**src/rtl/dspl_pkg.sv**
```systemverilog
// Shared types and constants for the 8-digit 7-segment display driver.
// Segment patterns are active-high, bit 6 = a ... bit 0 = g.
package dspl_pkg;

    typedef logic [6:0] seg_t;

    typedef enum logic {
        ST_BLANK,
        ST_SHOW
    } slot_st_t;

    localparam int EN_BIT  = 5;
    localparam int HEX_MSB = 4;
    localparam int HEX_LSB = 1;
    localparam int DP_BIT  = 0;

    localparam seg_t SEG_LUT [16] = '{
        7'b1111110,
        7'b0110000,
        7'b1101101,
        7'b1111001,
        7'b0110011,
        7'b1011011,
        7'b1011111,
        7'b1110000,
        7'b1111111,
        7'b1111011,
        7'b1110111,
        7'b0011111,
        7'b1001110,
        7'b0111101,
        7'b1001111,
        7'b1000111
    };

endpackage

```
**src/rtl/dspl_drv_8x7seg_hex2seg.sv**
```systemverilog
// Hex nibble to active-high a..g segment pattern.
// Purely combinational lookup into the package table.
module hex2seg
    import dspl_pkg::*;
(
    input  logic [3:0] hex,
    output seg_t       seg
);

    assign seg = SEG_LUT[hex];

endmodule

```
**src/rtl/dspl_drv_8x7seg.sv**
```systemverilog
// Time-multiplexed 8x7-segment driver with per-slot blanking dead-time.
// Optional per-digit blinking is compiled in with `define DSPL_BLINK_EN.
module dspl_drv_8x7seg
    import dspl_pkg::*;
#(
    parameter int unsigned SCAN_DIV  = 100_000,
    parameter int unsigned DEAD_CYC  = 1_000,
    parameter int unsigned BLINK_DIV = 25_000_000
) (
    input  logic       clock,
    input  logic       reset,
    input  logic [5:0] d1,
    input  logic [5:0] d2,
    input  logic [5:0] d3,
    input  logic [5:0] d4,
    input  logic [5:0] d5,
    input  logic [5:0] d6,
    input  logic [5:0] d7,
    input  logic [5:0] d8,
`ifdef DSPL_BLINK_EN
    input  logic [7:0] blink,
`endif
    output logic [7:0] an,
    output logic [7:0] dec_cat
);

    localparam int CW = (SCAN_DIV > 1) ? $clog2(SCAN_DIV) : 1;
    localparam logic [CW-1:0] CNT_LAST = CW'(SCAN_DIV - 1);
    localparam logic [CW-1:0] CNT_DEAD = CW'(DEAD_CYC);
    // An illegal configuration keeps the display dark instead of ghosting.
    localparam bit CFG_OK = (DEAD_CYC < SCAN_DIV) && (BLINK_DIV > 0);
    localparam slot_st_t ST_RST = (DEAD_CYC == 0) ? ST_SHOW : ST_BLANK;

    logic [CW-1:0] cnt;
    logic [CW-1:0] cnt_nxt;
    logic [2:0]    sel;
    logic [5:0]    held;
    logic [5:0]    words [8];
    slot_st_t      st;
    slot_st_t      st_nxt;
    seg_t          seg;
    logic          blink_off;
    logic [7:0]    an_d;
    logic [7:0]    cat_d;

    assign words = '{d1, d2, d3, d4, d5, d6, d7, d8};

    assign cnt_nxt = (cnt == CNT_LAST) ? '0 : cnt + 1'b1;

    always_ff @(posedge clock) begin
        if (reset) begin
            cnt  <= '0;
            sel  <= '0;
            held <= '0;
        end else begin
            cnt <= cnt_nxt;
            if (cnt == CNT_LAST) begin
                sel <= sel + 3'd1;
            end
            if (cnt == '0) begin
                held <= words[sel];
            end
        end
    end

    always_ff @(posedge clock) begin
        if (reset) begin
            st <= ST_RST;
        end else begin
            st <= st_nxt;
        end
    end

    always_comb begin
        st_nxt = ST_SHOW;
        if (cnt_nxt < CNT_DEAD) begin
            st_nxt = ST_BLANK;
        end
    end

    hex2seg u_hex2seg (
        .hex (held[HEX_MSB:HEX_LSB]),
        .seg (seg)
    );

`ifdef DSPL_BLINK_EN
    localparam int BW = (BLINK_DIV > 1) ? $clog2(BLINK_DIV) : 1;

    logic [BW-1:0] bcnt;
    logic          blink_phase;
    logic          held_mask;

    always_ff @(posedge clock) begin
        if (reset) begin
            bcnt        <= '0;
            blink_phase <= 1'b0;
            held_mask   <= 1'b0;
        end else begin
            if (bcnt == BW'(BLINK_DIV - 1)) begin
                bcnt        <= '0;
                blink_phase <= ~blink_phase;
            end else begin
                bcnt <= bcnt + 1'b1;
            end
            if (cnt == '0) begin
                held_mask <= blink[sel];
            end
        end
    end

    assign blink_off = held_mask & blink_phase;
`else
    assign blink_off = 1'b0;
`endif

    always_comb begin
        an_d  = 8'hFF;
        cat_d = 8'hFF;
        if (CFG_OK && st == ST_SHOW && held[EN_BIT] && !blink_off) begin
            an_d  = ~(8'h01 << sel);
            cat_d = {~seg, ~held[DP_BIT]};
        end
    end

    always_ff @(posedge clock) begin
        if (reset) begin
            an      <= 8'hFF;
            dec_cat <= 8'hFF;
        end else begin
            an      <= an_d;
            dec_cat <= cat_d;
        end
    end

endmodule

```
**config.mk**
```make
export PLATFORM = ihp-sg13g2
export DESIGN_NAME = dspl_drv_8x7seg
export DESIGN_NICKNAME = d
export VERILOG_FILES = /design/src/rtl/dspl_pkg.sv /design/src/rtl/dspl_drv_8x7seg_hex2seg.sv /design/src/rtl/dspl_drv_8x7seg.sv
export SDC_FILE = /design/constraint.sdc
export NUM_CORES = 1
export LEC_CHECK = 0
export BUFFER_PORTS_ARGS = -buffer_cell sg13g2_buf_2
export CORE_MARGIN = 25
export CORE_UTILIZATION = 45
export DETAILED_ROUTE_END_ITERATION = 10
export PLACE_DENSITY_LB_ADDON = 0.1
export RECOVER_POWER = 50
export SYNTH_ARGS = -nofsm -noshare
export SYNTH_HDL_FRONTEND = slang
export SYNTH_HIERARCHICAL = 1
export SYNTH_SLANG_ARGS = --single-unit
```
**constraint.sdc**
```tcl
create_clock -name clock -period 1.3 [get_ports clock]
set_input_delay 0.065 -clock clock [delete_from_list [all_inputs] [get_ports clock]]
set_output_delay 0.065 -clock clock [all_outputs]
set_load 0.05 [all_outputs]
```
[Yosys cells after proc, flatten, opt, wreduce, memory -nomap -nowiden]
Memory sizes are Yosys's and may differ from the RTL's.
Cells that the tools add are included.
Widths: inputs -> output; s select.
Storage, ports and cells
  bits in registers: 43
  bits in latches: 0
  bits in writable memories: 0
  ROM bits: 112
  output and inout bits: 16
  memories: 1
Memories
  (name not given): depth 16, width 7, read ports 1, clocked after Yosys merged registers in 0, wr ports 0, line dspl_drv_8x7seg_hex2seg.sv:10  | assign seg = SEG_LUT[hex];
Operators by class
  $add $sub $neg: 2
  $mul: 0
  div/mod/pow operators: 0
  $lt $le $gt $ge: 3
  eq/ne operators: 1
  shift-type cells: 1
  multiplexer cells: 7
  bitwise logic cells: 6
  reduce and logical (&&, ||, !) cells: 3
Operator list (count)
  $bmux 6 s3: 1
  $add 17x1->17 const B: 1
  $eq 17x17->1 const B: 1
  $logic_not 17->1: 1
  $lt 17x10->1 const B: 1
  $mux 17: 1
  $mux 7: 2
  $mux 6: 2
  $not 8->8: 1
  $shl 1x3->8 const A: 1
  $not 7->7: 1
  $ge 5x5->1 const B: 1
  $not 4->5: 1
  $ge 4x4->1 const B: 1
  $not 3->4: 1
  $add 3x1->3 const B: 1
  $not 1->1: 2
  $reduce_or 2->1: 1
  $logic_and 1x1->1: 1
  $mux 1: 1

[Logic depth before layout (Yosys ltp)]
Gate-level depths: netlist of run 1.
  depth in word-level cells: 5
  mapped depth: 6

[Cells and area by module]
Netlist of run 1, hierarchy kept.
By module, submodules not included
  dspl_drv_8x7seg: times used 1, cells each 202, area an instance 3971.7 um2
  hex2seg: times used 1, cells each 32, area an instance 402.6 um2

[Worst setup path before layout of run 1]
No wires, ideal clock.
  path kind: flip-flop to flip-flop
  from: register cnt[3]
  to: register st
  library setup time: 0.117 ns
  arrival time: 1.091 ns
  path slack: 0.092 ns
  stages on the path, launching flop included: 6
  cells stage by stage: dfrbpq_1 > nand4_1 > nor4_2 > mux2_1 > a21oi_1 > a21o_1
Between the ends
  cells in the longest elaborated chain, start to end: 4
  elaborated cells between the ends (all ways): 5
RTL lines
  start: declaration: line dspl_drv_8x7seg.sv:34  | logic [CW-1:0] cnt;
  start signal: assignment: line dspl_drv_8x7seg.sv:56  | cnt <= cnt_nxt;
  $add 17x1->17 / $eq 17x17->1 (equally long branches): line dspl_drv_8x7seg.sv:48  | assign cnt_nxt = (cnt == CNT_LAST) ? '0 : cnt + 1'b1;
  $mux 17 (*): line dspl_drv_8x7seg.sv:48
  $lt 17x10->1 (*): line dspl_drv_8x7seg.sv:76  | if (cnt_nxt < CNT_DEAD) begin
  $mux 1 (*): line dspl_drv_8x7seg.sv:76
  end signal: assignment: line dspl_drv_8x7seg.sv:70  | st <= st_nxt;
  end: declaration: line dspl_drv_8x7seg.sv:39  | slot_st_t st;
Mark *: on every way between the ends. The rest lies on a longest branch, timed or not.
A chain may end at the register's enable or synchronous reset.

[Worst setup path after layout of run 1]
  from: register cnt[13]
  to: register held[2]
Between the ends
  cells in the longest elaborated chain, start to end: 1
RTL lines
  $logic_not 17->1: line dspl_drv_8x7seg.sv:60  | if (cnt == '0) begin
  end signal: assignment: line dspl_drv_8x7seg.sv:61  | held <= words[sel];
  end: declaration: line dspl_drv_8x7seg.sv:37  | logic [5:0] held;
No other way between the ends.

==> reports/qor.yml, run 1 <==
cts:
  cts_hold_buf: 0
  cts-htree-levels: 3
  clock_sinks: 43
  cts_tree: "built"
  path_clk_slew_ps: 40
  cts-root-buf: "buf_4"
  clockBufferDepth: 2
  clkLatencyLatePin_ps: 220
  numCtsBuffers: 9
yosys:
  synth_simple_gate_area_share_pct: 24.2
  ys_types: 34
  synth_flop_cell: "dfrbpq_1"
  yosys.area.top_type: "dfrbpq_1"
  synthTopCellsByArea: "dfrbpq_1 (48%), mux4_1 (10%), nor2_1 (5.6%)"
  synth_area_um2: 4370
  muxShareOfSynthArea_pct: 10.9
  synth_compound_area_share_pct: 5.06
  synth_comb_area_leader: "simple AND/OR/NAND/NOR gates"
  ys_warn_count: 4
  ys_seq_area_share_pct: 48.2
  synth_common_cells: "dfrbpq_1 (43), nor2_1 (34), nand2_1 (22), mux4_1 (12)"
  synth_top_area_share_pct: 48.2
  yosysMostFrequentCell: "dfrbpq_1"
  ys_ff_latch: 43
  postSynthCellCount: 234
  synth_xor_area_share_pct: 6.64
  syn_area_per_cell_um2: 18.7
timing:
  finClkSkew_ps: 5.39
  finalSetupViolCount: 0
  hold_viol: 0
  slew_violations: 0
  slew_headroom_pct: 87.5
  fin_setup_tns_ps: 0
  period_share_pct: 90.9
  worst_slack_ps: 118
  worst_pin_slew_ps: 313
  min_period_ps: 1180
  max_freq_ghz: 0.846
  drv_fanout: 0
worst_setup_path:
  r2r-start: "cnt[13]"
  critPathCaptureType: "flop"
  worstPathArrival_ps: 1280
  worstSetupPathType: "flop to flop"
  worst_setup_path_start_kind: "flop"
  cp_max_fo: 8
  cp.required_ps: 1400
  worstSetupStartpoint: "cnt[13]"
drt:
  ant_nets: 0
  wl_metal3_um: 4290
  wl_metal2_um: 3840
  wl_per_cell_um: 22.4
  via_count: 1952
  routed_wl_um: 8260
  drcViolationCount: 0
  metal4_length_um: 122
  dr.pass1.iters: 4
  viasPerCell: 5.30
  drt_iter0_drc: 99
placed_design:
  hpwl_um: 6730
  io_buffers: 65
  place_inst: 351
  dpl-instance-area_um2: 5310
  pre_cts_ws_ps: 83.4
  routabilityCongestion: 0.591
pwr:
  ir_drop_mv: 3.07
  p_per_area_nw_per_um2: 467
  power_leakage_nw: 259
  total_power_w: 0.00257
layout:
  fin_nets: 415
  final_cells: 368
  syn2layout_area_growth_pct: 25.7
  drive_above_1_share_pct: 21.5
  n_antenna_cell: 0
  nFillCells: 505
  fin_area_um2: 5500
grt:
  grt_pass1_vias: 2111
  antenna_found_initial: 0
  grt_usage_pct: 5.30
  grt-ovfl-total: 0
  grt_pass1_wl_um: 13000
  grt_max_degree: 9
die:
  ios: 66
  rows: 25
  core-area_um2: 9250
  dieArea_um2: 22100
  chipWidth_um: 149
  tap_cells: 0
  dieHeight_um: 149
  start_util_pct: 47.3
worst_hold_path:
  min_from: "reset"
  hp-class: "primary input to flop"
status:
  status: "complete, no violations"
job:
  cap_violations: 0
[power breakdown]
part | internal [W] | switching [W] | total [W]
clock | 0.000266 | 0.000292 | 0.000558
sequential | 0.00175 | 0.0000249 | 0.00178
combinational | 0.000128 | 0.000108 | 0.000236
[state kept, by name, summed over array words and instances, names as in the netlist]
| name | flops |
|---|---|
| an | 8 |
| cnt | 17 |
| dec_cat | 8 |
| held | 6 |
| sel | 3 |
| st | 1 |
[cells by family (layout without fill, tap and decap cells)]
kind of cell | count (synthesis) | after routing
AO/OA/AOI/OAI | 22 | 22
XOR/XNOR | 20 | 20
buffers and inverters | 17 | 109
flip-flops | 43 | 43
multiplexers | 13 | 13
other | 1 | 43
AND/OR/NAND/NOR | 118 | 118
[area by class of cell]
class	instances	area [um^2]	area share (%)
Clock buffer	9	131	2.38
Clock inverter	5	27.2	0.495
Inverter	5	27.2	0.495
Multi-Input combinational cell	173	2080	37.7
Sequential cell	43	2120	38.5
Tie cell	43	312	5.67
Timing Repair Buffer	90	811	14.7
[through the flow]
step | utilization [%] | hold WS [ps]
floorplan | - | 124
global placement | 57.4 | 254
detailed placement | 57.4 | 262
CTS | 59.1 | 18.6
global route | 59.4 | 16.2
finish | 59.4 | 33.3
[worst paths after layout]
kind,slack (ps),cells past startpoint,end
worst max-delay path,120,7,held[2]
worst min-delay path,30,2,cnt[14]
worst max register to register,120,7,held[2]
worst min register to register,270,1,dec_cat[0]
[worst max-delay path, cell delays in order, from the launching register on]
cell and delay, ps:
dfrbpq_2 200, nor4_2 180, nand4_1 170, nor4_2 160, buf_2 130, buf_8 90, nor2_1 30, nor3_1 90
[cell usage in the layout (no fill, tap or decap), types with 3 or more instances in the layout]
master	instances
buf_2	51
tiehi	43
dfrbpq_1	38
buf_1	35
nor2_1	34
nand2_1	22
mux4_1	12
inv_1	10
xnor2_1	10
xor2_1	10
nor2b_1	10
nand3_1	9
nor3_1	9
and2_1	9
buf_4	9
a21oi_1	8
nand4_1	7
o21ai_1	6
dfrbpq_2	5
a22oi_1	5
nor4_2	4
buf_8	4
and3_1	3
nor3_2	3
[what timing repair did]
action | 4_1_cts | 5_1_grt
setup buffers | 0 | 3
setup endpoints to repair | 0 | 6
resized for setup | 0 | 8
[routing by layer]
layer   track usage, %  vias to the layer above  share of wire (%)
Metal1               -                     1087                  -
Metal2            11.8                      839                 47
Metal3            9.63                       26                 52
Metal4               0                        0                1.5
Metal5               0                        -                  0
(Power assumes the default switching activity.)
==> run 2, diff against run 1 <==
--- a/config.mk
+++ b/config.mk
@@ -6,7 +6,7 @@
 export NUM_CORES = 1
 export LEC_CHECK = 0
 export BUFFER_PORTS_ARGS = -buffer_cell sg13g2_buf_2
-export CORE_MARGIN = 25
+export CORE_MARGIN = 22
 export CORE_UTILIZATION = 45
 export DETAILED_ROUTE_END_ITERATION = 10
 export PLACE_DENSITY_LB_ADDON = 0.1
==> reports/qor.yml, run 2 (same netlist as run 1, synthesis figures left out) <==
status:
  status: "complete, no violations"
die:
  dieHeight_um: 143  # -4.0%
  tap_cells: 0  # unchanged
  ios: 66  # unchanged
  rows: 25  # unchanged
  dieArea_um2: 20300  # -7.9%
  chipWidth_um: 143  # -4.0%
  start_util_pct: 47.0  # -0.23 points
  core-area_um2: 9300  # +0.49%
cts:
  cts-htree-levels: 3  # unchanged
  cts_hold_buf: 0  # unchanged
  clkLatencyLatePin_ps: 220  # about the same
  clockBufferDepth: 2  # unchanged
  path_clk_slew_ps: 40  # about the same
  cts-root-buf: "buf_4"
  numCtsBuffers: 9  # unchanged
  cts_tree: "built"
  clock_sinks: 43  # unchanged
grt:
  antenna_found_initial: 0  # unchanged
  grt_pass1_wl_um: 12200  # -6.2%
  grt_usage_pct: 5.48  # +0.18 points
  grt_pass1_vias: 2035  # -3.6%
  grt_max_degree: 9  # unchanged
  grt-ovfl-total: 0  # unchanged
worst_hold_path:
  hp-class: "primary input to flop"
  worst_hold_path.num_cells: 3  # +1
  whs_endpoint: "st"
  min_from: "reset"
timing:
  worst_pin_slew_ps: 228  # -84.5 ps
  max_freq_ghz: 0.792  # -6.3%
  rsz0062_at_grt: "yes"
  hold_viol: 0  # unchanged
  fin_setup_tns_ps: 0  # unchanged
  slew_violations: 0  # unchanged
  slew_headroom_pct: 90.9  # +3.4 points
  fin_worst_hold_slack_ps: 102  # +68.2 ps
  drv_fanout: 0  # unchanged
  finalSetupViolCount: 0  # unchanged
  period_share_pct: 97.1  # +6.2 points
  finClkSkew_ps: 2.64  # -2.75 ps
  min_period_ps: 1260  # +80.1 ps
drt:
  wl_per_cell_um: 21.7  # -3.4%
  routed_wl_um: 8060  # -2.4%
  highest_layer: "Metal4"
  wl_metal3_um: 4070  # -5.2%
  viasPerCell: 5.19  # -2.1%
  metal4_length_um: 66  # -46%
  drcViolationCount: 0  # unchanged
  wl_metal2_um: 3920  # +2.1%
  via_count: 1931  # -1.1%
  dr.pass1.iters: 4  # unchanged
  ant_nets: 0  # unchanged
  drt_iter0_drc: 105  # +6.1%
layout:
  regMostFlops: "cnt"
  reg_top3: "cnt x17, an x8, dec_cat x8"
  syn2layout_area_growth_pct: 27.0
  fin_area_um2: 5560  # +1.1%
  drive_above_1_share_pct: 21.8  # +0.31 points
  nFillCells: 516  # +2.2%
  largest_reg_flops: 17  # unchanged
  fin_nets: 419  # +0.96%
  layout.cells.most_common: "buf_2"
  n_antenna_cell: 0  # unchanged
  final_cell_mix: "buf_2 (50), tiehi (43), dfrbpq_1 (41)"
  final_cells: 372  # +1.1%
placed_design:
  io_buffers: 65  # unchanged
  routabilityCongestion: 0.606  # +2.6%
  dpl-instance-area_um2: 5300  # -0.24%
  hpwl_um: 6500  # -3.4%
  place_inst: 352  # +0.28%
pwr:
  p_per_area_nw_per_um2: 463  # -0.88%
  ir_drop_mv: 2.25  # -27%
  total_power_w: 0.00258  # +0.17%
  power_leakage_nw: 257  # -0.72%
  switching_share_pct: 16.4  # -0.14 points
  p_int_w: 0.00215  # +0.34%
  p_clk_share_pct: 21.3  # -0.4 points
  seqPwrFrac_pct: 69.1  # about the same
  p_switching_w: 0.000422  # -0.71%
  combinationalPowerShare_pct: 9.6  # +0.4 points
worst_setup_path:
  worst_setup_path_start_kind: "flop"
  cpMostUsedCell: "nor4_2"
  r2r_slack_ps: 40  # -80 ps
  r2r-end: "held[1]"
  crit_path_max_incr_delay_ps: 210  # about the same
  r2r-start: "cnt[12]"
  cp_max_fo: 5  # -3
  rr_worst_depth: 7  # unchanged
  cpMaxStageDelayCell: "dfrbpq_2"
  worstSetupPathType: "flop to flop"
  crit_chain: "nor4_2, nand4_1, nor4_2, buf_2, buf_8, and2_1, nor3_2"
  cp.required_ps: 1400  # about the same
  worstPathArrival_ps: 1360  # +80 ps
  critPathCaptureType: "flop"
job:
  cap_violations: 0  # unchanged
==> run 2: per-layer routing <==
metal,GRT usage [%],vias up
Metal1,-,1092
Metal2,12.4,821
Metal3,9.80,18
Metal4,0,0
Metal5,0,-
==> run 2: power by group through the flow <==
| stage | Combinational [W] | Sequential [W] | Clock, W |
|---|---|---|---|
| 6_report | 0.000248 | 0.00178 | 0.000548 |
| 5_1_grt | 0.000273 | 0.00178 | 0.000608 |
| 4_1_cts | 0.000220 | 0.00178 | 0.000572 |
| 3_5_place_dp | 0.000217 | 0.00180 | 0 |
| 3_3_place_gp | 0.000214 | 0.00180 | 0 |
| 2_1_floorplan | 0.000183 | 0.00179 | 0 |
==> run 2: repair_timing <==
item,CTS,global route
endpoints found under the setup margin,4,9
gates resized for setup,1,11
pin swaps,0,9
setup buffers,0,6
==> run 2: how the worst max path moves through the flow <==
| stage | startpoint | end | cells after the start |
|---|---|---|---|
| 4_1_cts | cnt[12] | held[3] | 7 |
| 2_1_floorplan | cnt[3] | st | 5 |
| 6_report | cnt[12] | held[1] | 7 |
| 3_3_place_gp | cnt[12] | held[1] | 7 |
| 3_5_place_dp | cnt[12] | held[0] | 7 |
| 5_1_grt | cnt[12] | held[1] | 7 |
==> run 2: stage by stage <==
| step | setup slack, ps | utilization [%] |
|---|---|---|
| floorplan | 92.3 | - |
| global placement | 45.7 | 57.0 |
| detailed placement | 4.92 | 57.0 |
| CTS | 8.17 | 58.8 |
| global route | -22.2 | 59.8 |
| finish | 38.0 | 59.8 |
==> run 2: critical path: cells and delay by family, from the launching register on <==
| kind | cells | cell delay, ps |
|---|---|---|
| simple gates | 5 | 690 |
| flops | 1 | 210 |
| buf+inv | 2 | 240 |
==> run 2: cell type report <==
cell class                      instances  area (um^2)  share of cell area (%)
Inverter                                5         29.0                   0.522
Sequential cell                        43         2110                    38.0
Multi-Input combinational cell        173         2080                    37.4
Timing Repair Buffer                   94          869                    15.6
Clock inverter                          5         27.2                   0.490
Clock buffer                            9          131                    2.35
Tie cell                               43          312                    5.62
==> run 3, diff against run 2 <==
--- a/config.mk
+++ b/config.mk
@@ -5,7 +5,7 @@
 export SDC_FILE = /design/constraint.sdc
 export NUM_CORES = 1
 export LEC_CHECK = 0
-export BUFFER_PORTS_ARGS = -buffer_cell sg13g2_buf_2
+export BUFFER_PORTS_ARGS = -buffer_cell sg13g2_buf_4
 export CORE_MARGIN = 22
 export CORE_UTILIZATION = 45
 export DETAILED_ROUTE_END_ITERATION = 10
@@ -13,5 +13,4 @@
 export RECOVER_POWER = 50
 export SYNTH_ARGS = -nofsm -noshare
 export SYNTH_HDL_FRONTEND = slang
-export SYNTH_HIERARCHICAL = 1
 export SYNTH_SLANG_ARGS = --single-unit
==> reports/qor.yml, run 3 <==
worst_setup_path:
  worstPathArrival_ps: 1340  # -20 ps
  critPathCaptureType: "flop"
  crit_path_max_incr_delay_ps: 360  # +150 ps
  crit_chain: "dlygate4sd3_1, buf_1, inv_1, nand3_1, nor2_1, nand3_1"
  path_buf_inv: 3  # +1
  worstSetupPathType: "primary input to flop"
  worst_setup_path_start_kind: "primary input"
  cp_max_fo: 8  # +3
  cpMostUsedCell: "nand3_1"
  cp_top_family: "buffers and inverters"
  cpMaxStageDelayCell: "dlygate4sd3_1"
  cp.required_ps: 1390  # about the same
yosys:
  postSynthCellCount: 233  # -0.43%
  ys_warn_count: 1  # -3
  synth_top_area_share_pct: 49.0  # +0.83 points
  ys_types: 29  # -15%
  yosysMostFrequentCell: "dfrbpq_1"
  ys_seq_area_share_pct: 49.0  # +0.83 points
  synth_common_cells: "dfrbpq_1 (43), nor2_1 (39), a21oi_1 (16), nand3_1 (14)"
  synthTopCellsByArea: "dfrbpq_1 (49%), mux4_1 (11%), nor2_1 (6.6%)"
  yosys.area.top_type: "dfrbpq_1"
  synth_area_um2: 4300  # -1.7%
  synth_flop_cell: "dfrbpq_1"
  syn_area_per_cell_um2: 18.5  # -1.3%
  ys_ff_latch: 43  # unchanged
job:
  cap_violations: 0  # unchanged
die:
  dieHeight_um: 142  # -0.59%
  core-area_um2: 9210  # -0.98%
  ios: 66  # unchanged
  dieArea_um2: 20100  # -1.2%
  rows: 25  # unchanged
  tap_cells: 0  # unchanged
  chipWidth_um: 142  # -0.59%
  start_util_pct: 46.7  # -0.34 points
timing:
  rsz0062_at_grt: "no"
  worst_pin_slew_ps: 293  # +65.0 ps
  finalSetupViolCount: 0  # unchanged
  min_period_ps: 1250  # -10.6 ps
  slew_violations: 0  # unchanged
  drv_fanout: 0  # unchanged
  hold_viol: 0  # unchanged
  finClkSkew_ps: 7.49  # +4.86 ps
  slew_headroom_pct: 88.3  # -2.6 points
  max_freq_ghz: 0.799  # +0.85%
  period_share_pct: 96.3  # -0.81 points
  fin_setup_tns_ps: 0  # unchanged
layout:
  drive_above_1_share_pct: 17.8  # -4.0 points
  fin_nets: 412  # -1.7%
  n_antenna_cell: 0  # unchanged
  final_cell_mix: "buf_4 (58), dfrbpq_1 (43), tiehi (43)"
  final_cells: 365  # -1.9%
  reg_top3: "cnt x17, an x8, dec_cat x8"
  layout.cells.most_common: "buf_4"
  syn2layout_area_growth_pct: 33.2
  largest_reg_flops: 17  # unchanged
  fin_area_um2: 5730  # +3.0%
  regMostFlops: "cnt"
  nFillCells: 478  # -7.4%
drt:
  routed_wl_um: 8680  # +7.6%
  ant_nets: 0  # unchanged
  drt_iter0_drc: 129  # +23%
  dr.pass1.iters: 4  # unchanged
  viasPerCell: 5.45  # +5.0%
  drcViolationCount: 0  # unchanged
  wl_per_cell_um: 23.8  # +9.7%
  via_count: 1989  # +3.0%
pwr:
  seqPwrFrac_pct: 69.0  # about the same
  p_per_area_nw_per_um2: 448  # -3.3%
  switching_share_pct: 16.3  # -0.10 points
  combinationalPowerShare_pct: 8.8  # -0.8 points
  ir_drop_mv: 4.01  # +78%
  p_clk_share_pct: 22.1  # +0.8 points
  p_int_w: 0.00215  # -0.21%
  p_switching_w: 0.000418  # -0.96%
  power_leakage_nw: 251  # -2.6%
cts:
  path_clk_slew_ps: 40  # about the same
  clockBufferDepth: 2  # unchanged
  numCtsBuffers: 9  # unchanged
  cts-root-buf: "buf_4"
  cts_tree: "built"
  cts-htree-levels: 3  # unchanged
  clkLatencyLatePin_ps: 230  # about the same
  clock_sinks: 43  # unchanged
placed_design:
  hpwl_um: 7140  # +9.8%
  routabilityCongestion: 0.465  # -23%
  place_inst: 349  # -0.85%
  dpl-instance-area_um2: 5650  # +6.6%
  io_buffers: 65  # unchanged
worst_hold_path:
  hp-class: "flop to flop"
grt:
  grt_usage_pct: 6.12  # +0.64 points
  grt_pass1_wl_um: 13200  # +8.4%
  grt_pass1_vias: 2005  # -1.5%
  grt_max_degree: 9  # unchanged
  grt-ovfl-total: 0  # unchanged
  antenna_found_initial: 0  # unchanged
status:
  status: "complete, no violations"
run 3: changes by cell type after synthesis, moves of 3 or more:
| cell | previous run | this run |
|---|---|---|
| and2_1 | 9 | 4 |
| a21oi_1 | 8 | 16 |
| nand3_1 | 9 | 14 |
| a22oi_1 | 5 | 0 |
| buf_1 | 6 | 9 |
| nor2b_1 | 10 | 2 |
| nor4_1 | 2 | 5 |
| mux2_1 | 1 | 7 |
| nand2_1 | 22 | 12 |
| nor2_1 | 34 | 39 |
run 3: power groups by stage:
stage | clock [W] | combinational [W] | sequential [W]
floorplan | 0 | 0.000128 | 0.00178
global placement | 0 | 0.000214 | 0.00179
detailed placement | 0 | 0.000218 | 0.00179
CTS | 0.000602 | 0.000221 | 0.00177
global route | 0.000642 | 0.000247 | 0.00177
finish | 0.000568 | 0.000227 | 0.00177
run 3: final cells by class:
cell class	instances	area [um^2]	area share, %
Clock buffer	9	131	2.28
Clock inverter	5	27.2	0.475
Inverter	6	32.7	0.570
Multi-Input combinational cell	170	2060	35.9
Sequential cell	43	2110	36.8
Tie cell	43	312	5.45
Timing Repair Buffer	89	1060	18.5
run 3: worst paths after layout:
check	startpoint	endpoint	slack [ps]	cells past startpoint
worst min register to register	held[0]	dec_cat[0]	270	1
worst max register to register	cnt[4]	st	120	5
worst min-delay path	held[0]	dec_cat[0]	270	1
worst max-delay path	reset	an[4]	50	6
run 3: kinds of logic (layout without fill, tap and decap cells):
family,Yosys count,after routing,synth area share [%]
xor gates and xnor gates,20,20,6.75
buffers and inverters,19,109,3.25
and+or+nand+nor,106,106,21.9
other,1,43,0.169
muxes,19,19,13.6
AOI/OAI and AO/OA,25,25,5.36
DFF,43,43,49.0
run 3: per-layer routing:
| layer | GRT usage, % | wire [um] | vias up |
|---|---|---|---|
| Metal2 | 18.5 | 5720 | 873 |
| Metal1 | - | - | 1095 |
| Metal5 | 0 | 0 | - |
| Metal3 | 7.39 | 2870 | 21 |
| Metal4 | 0 | 92 | 0 |
run 3: metrics by stage:
step	util, %	worst slack, ps	power [W]	hold slack (ps)
finish	62.2	48.5	0.00257	273
global route	62.2	31.4	0.00266	299
CTS	63.3	59.9	0.00259	283
detailed placement	61.4	107	0.00201	242
global placement	61.4	164	0.00201	238
floorplan	-	214	0.00191	239
run 3: timing repair:
item	4_1_cts	5_1_grt
hold buffers	1	0
gates resized for setup	0	1
endpoints found under the hold margin	3	0
setup endpoints to repair	0	8
setup buffers	0	1
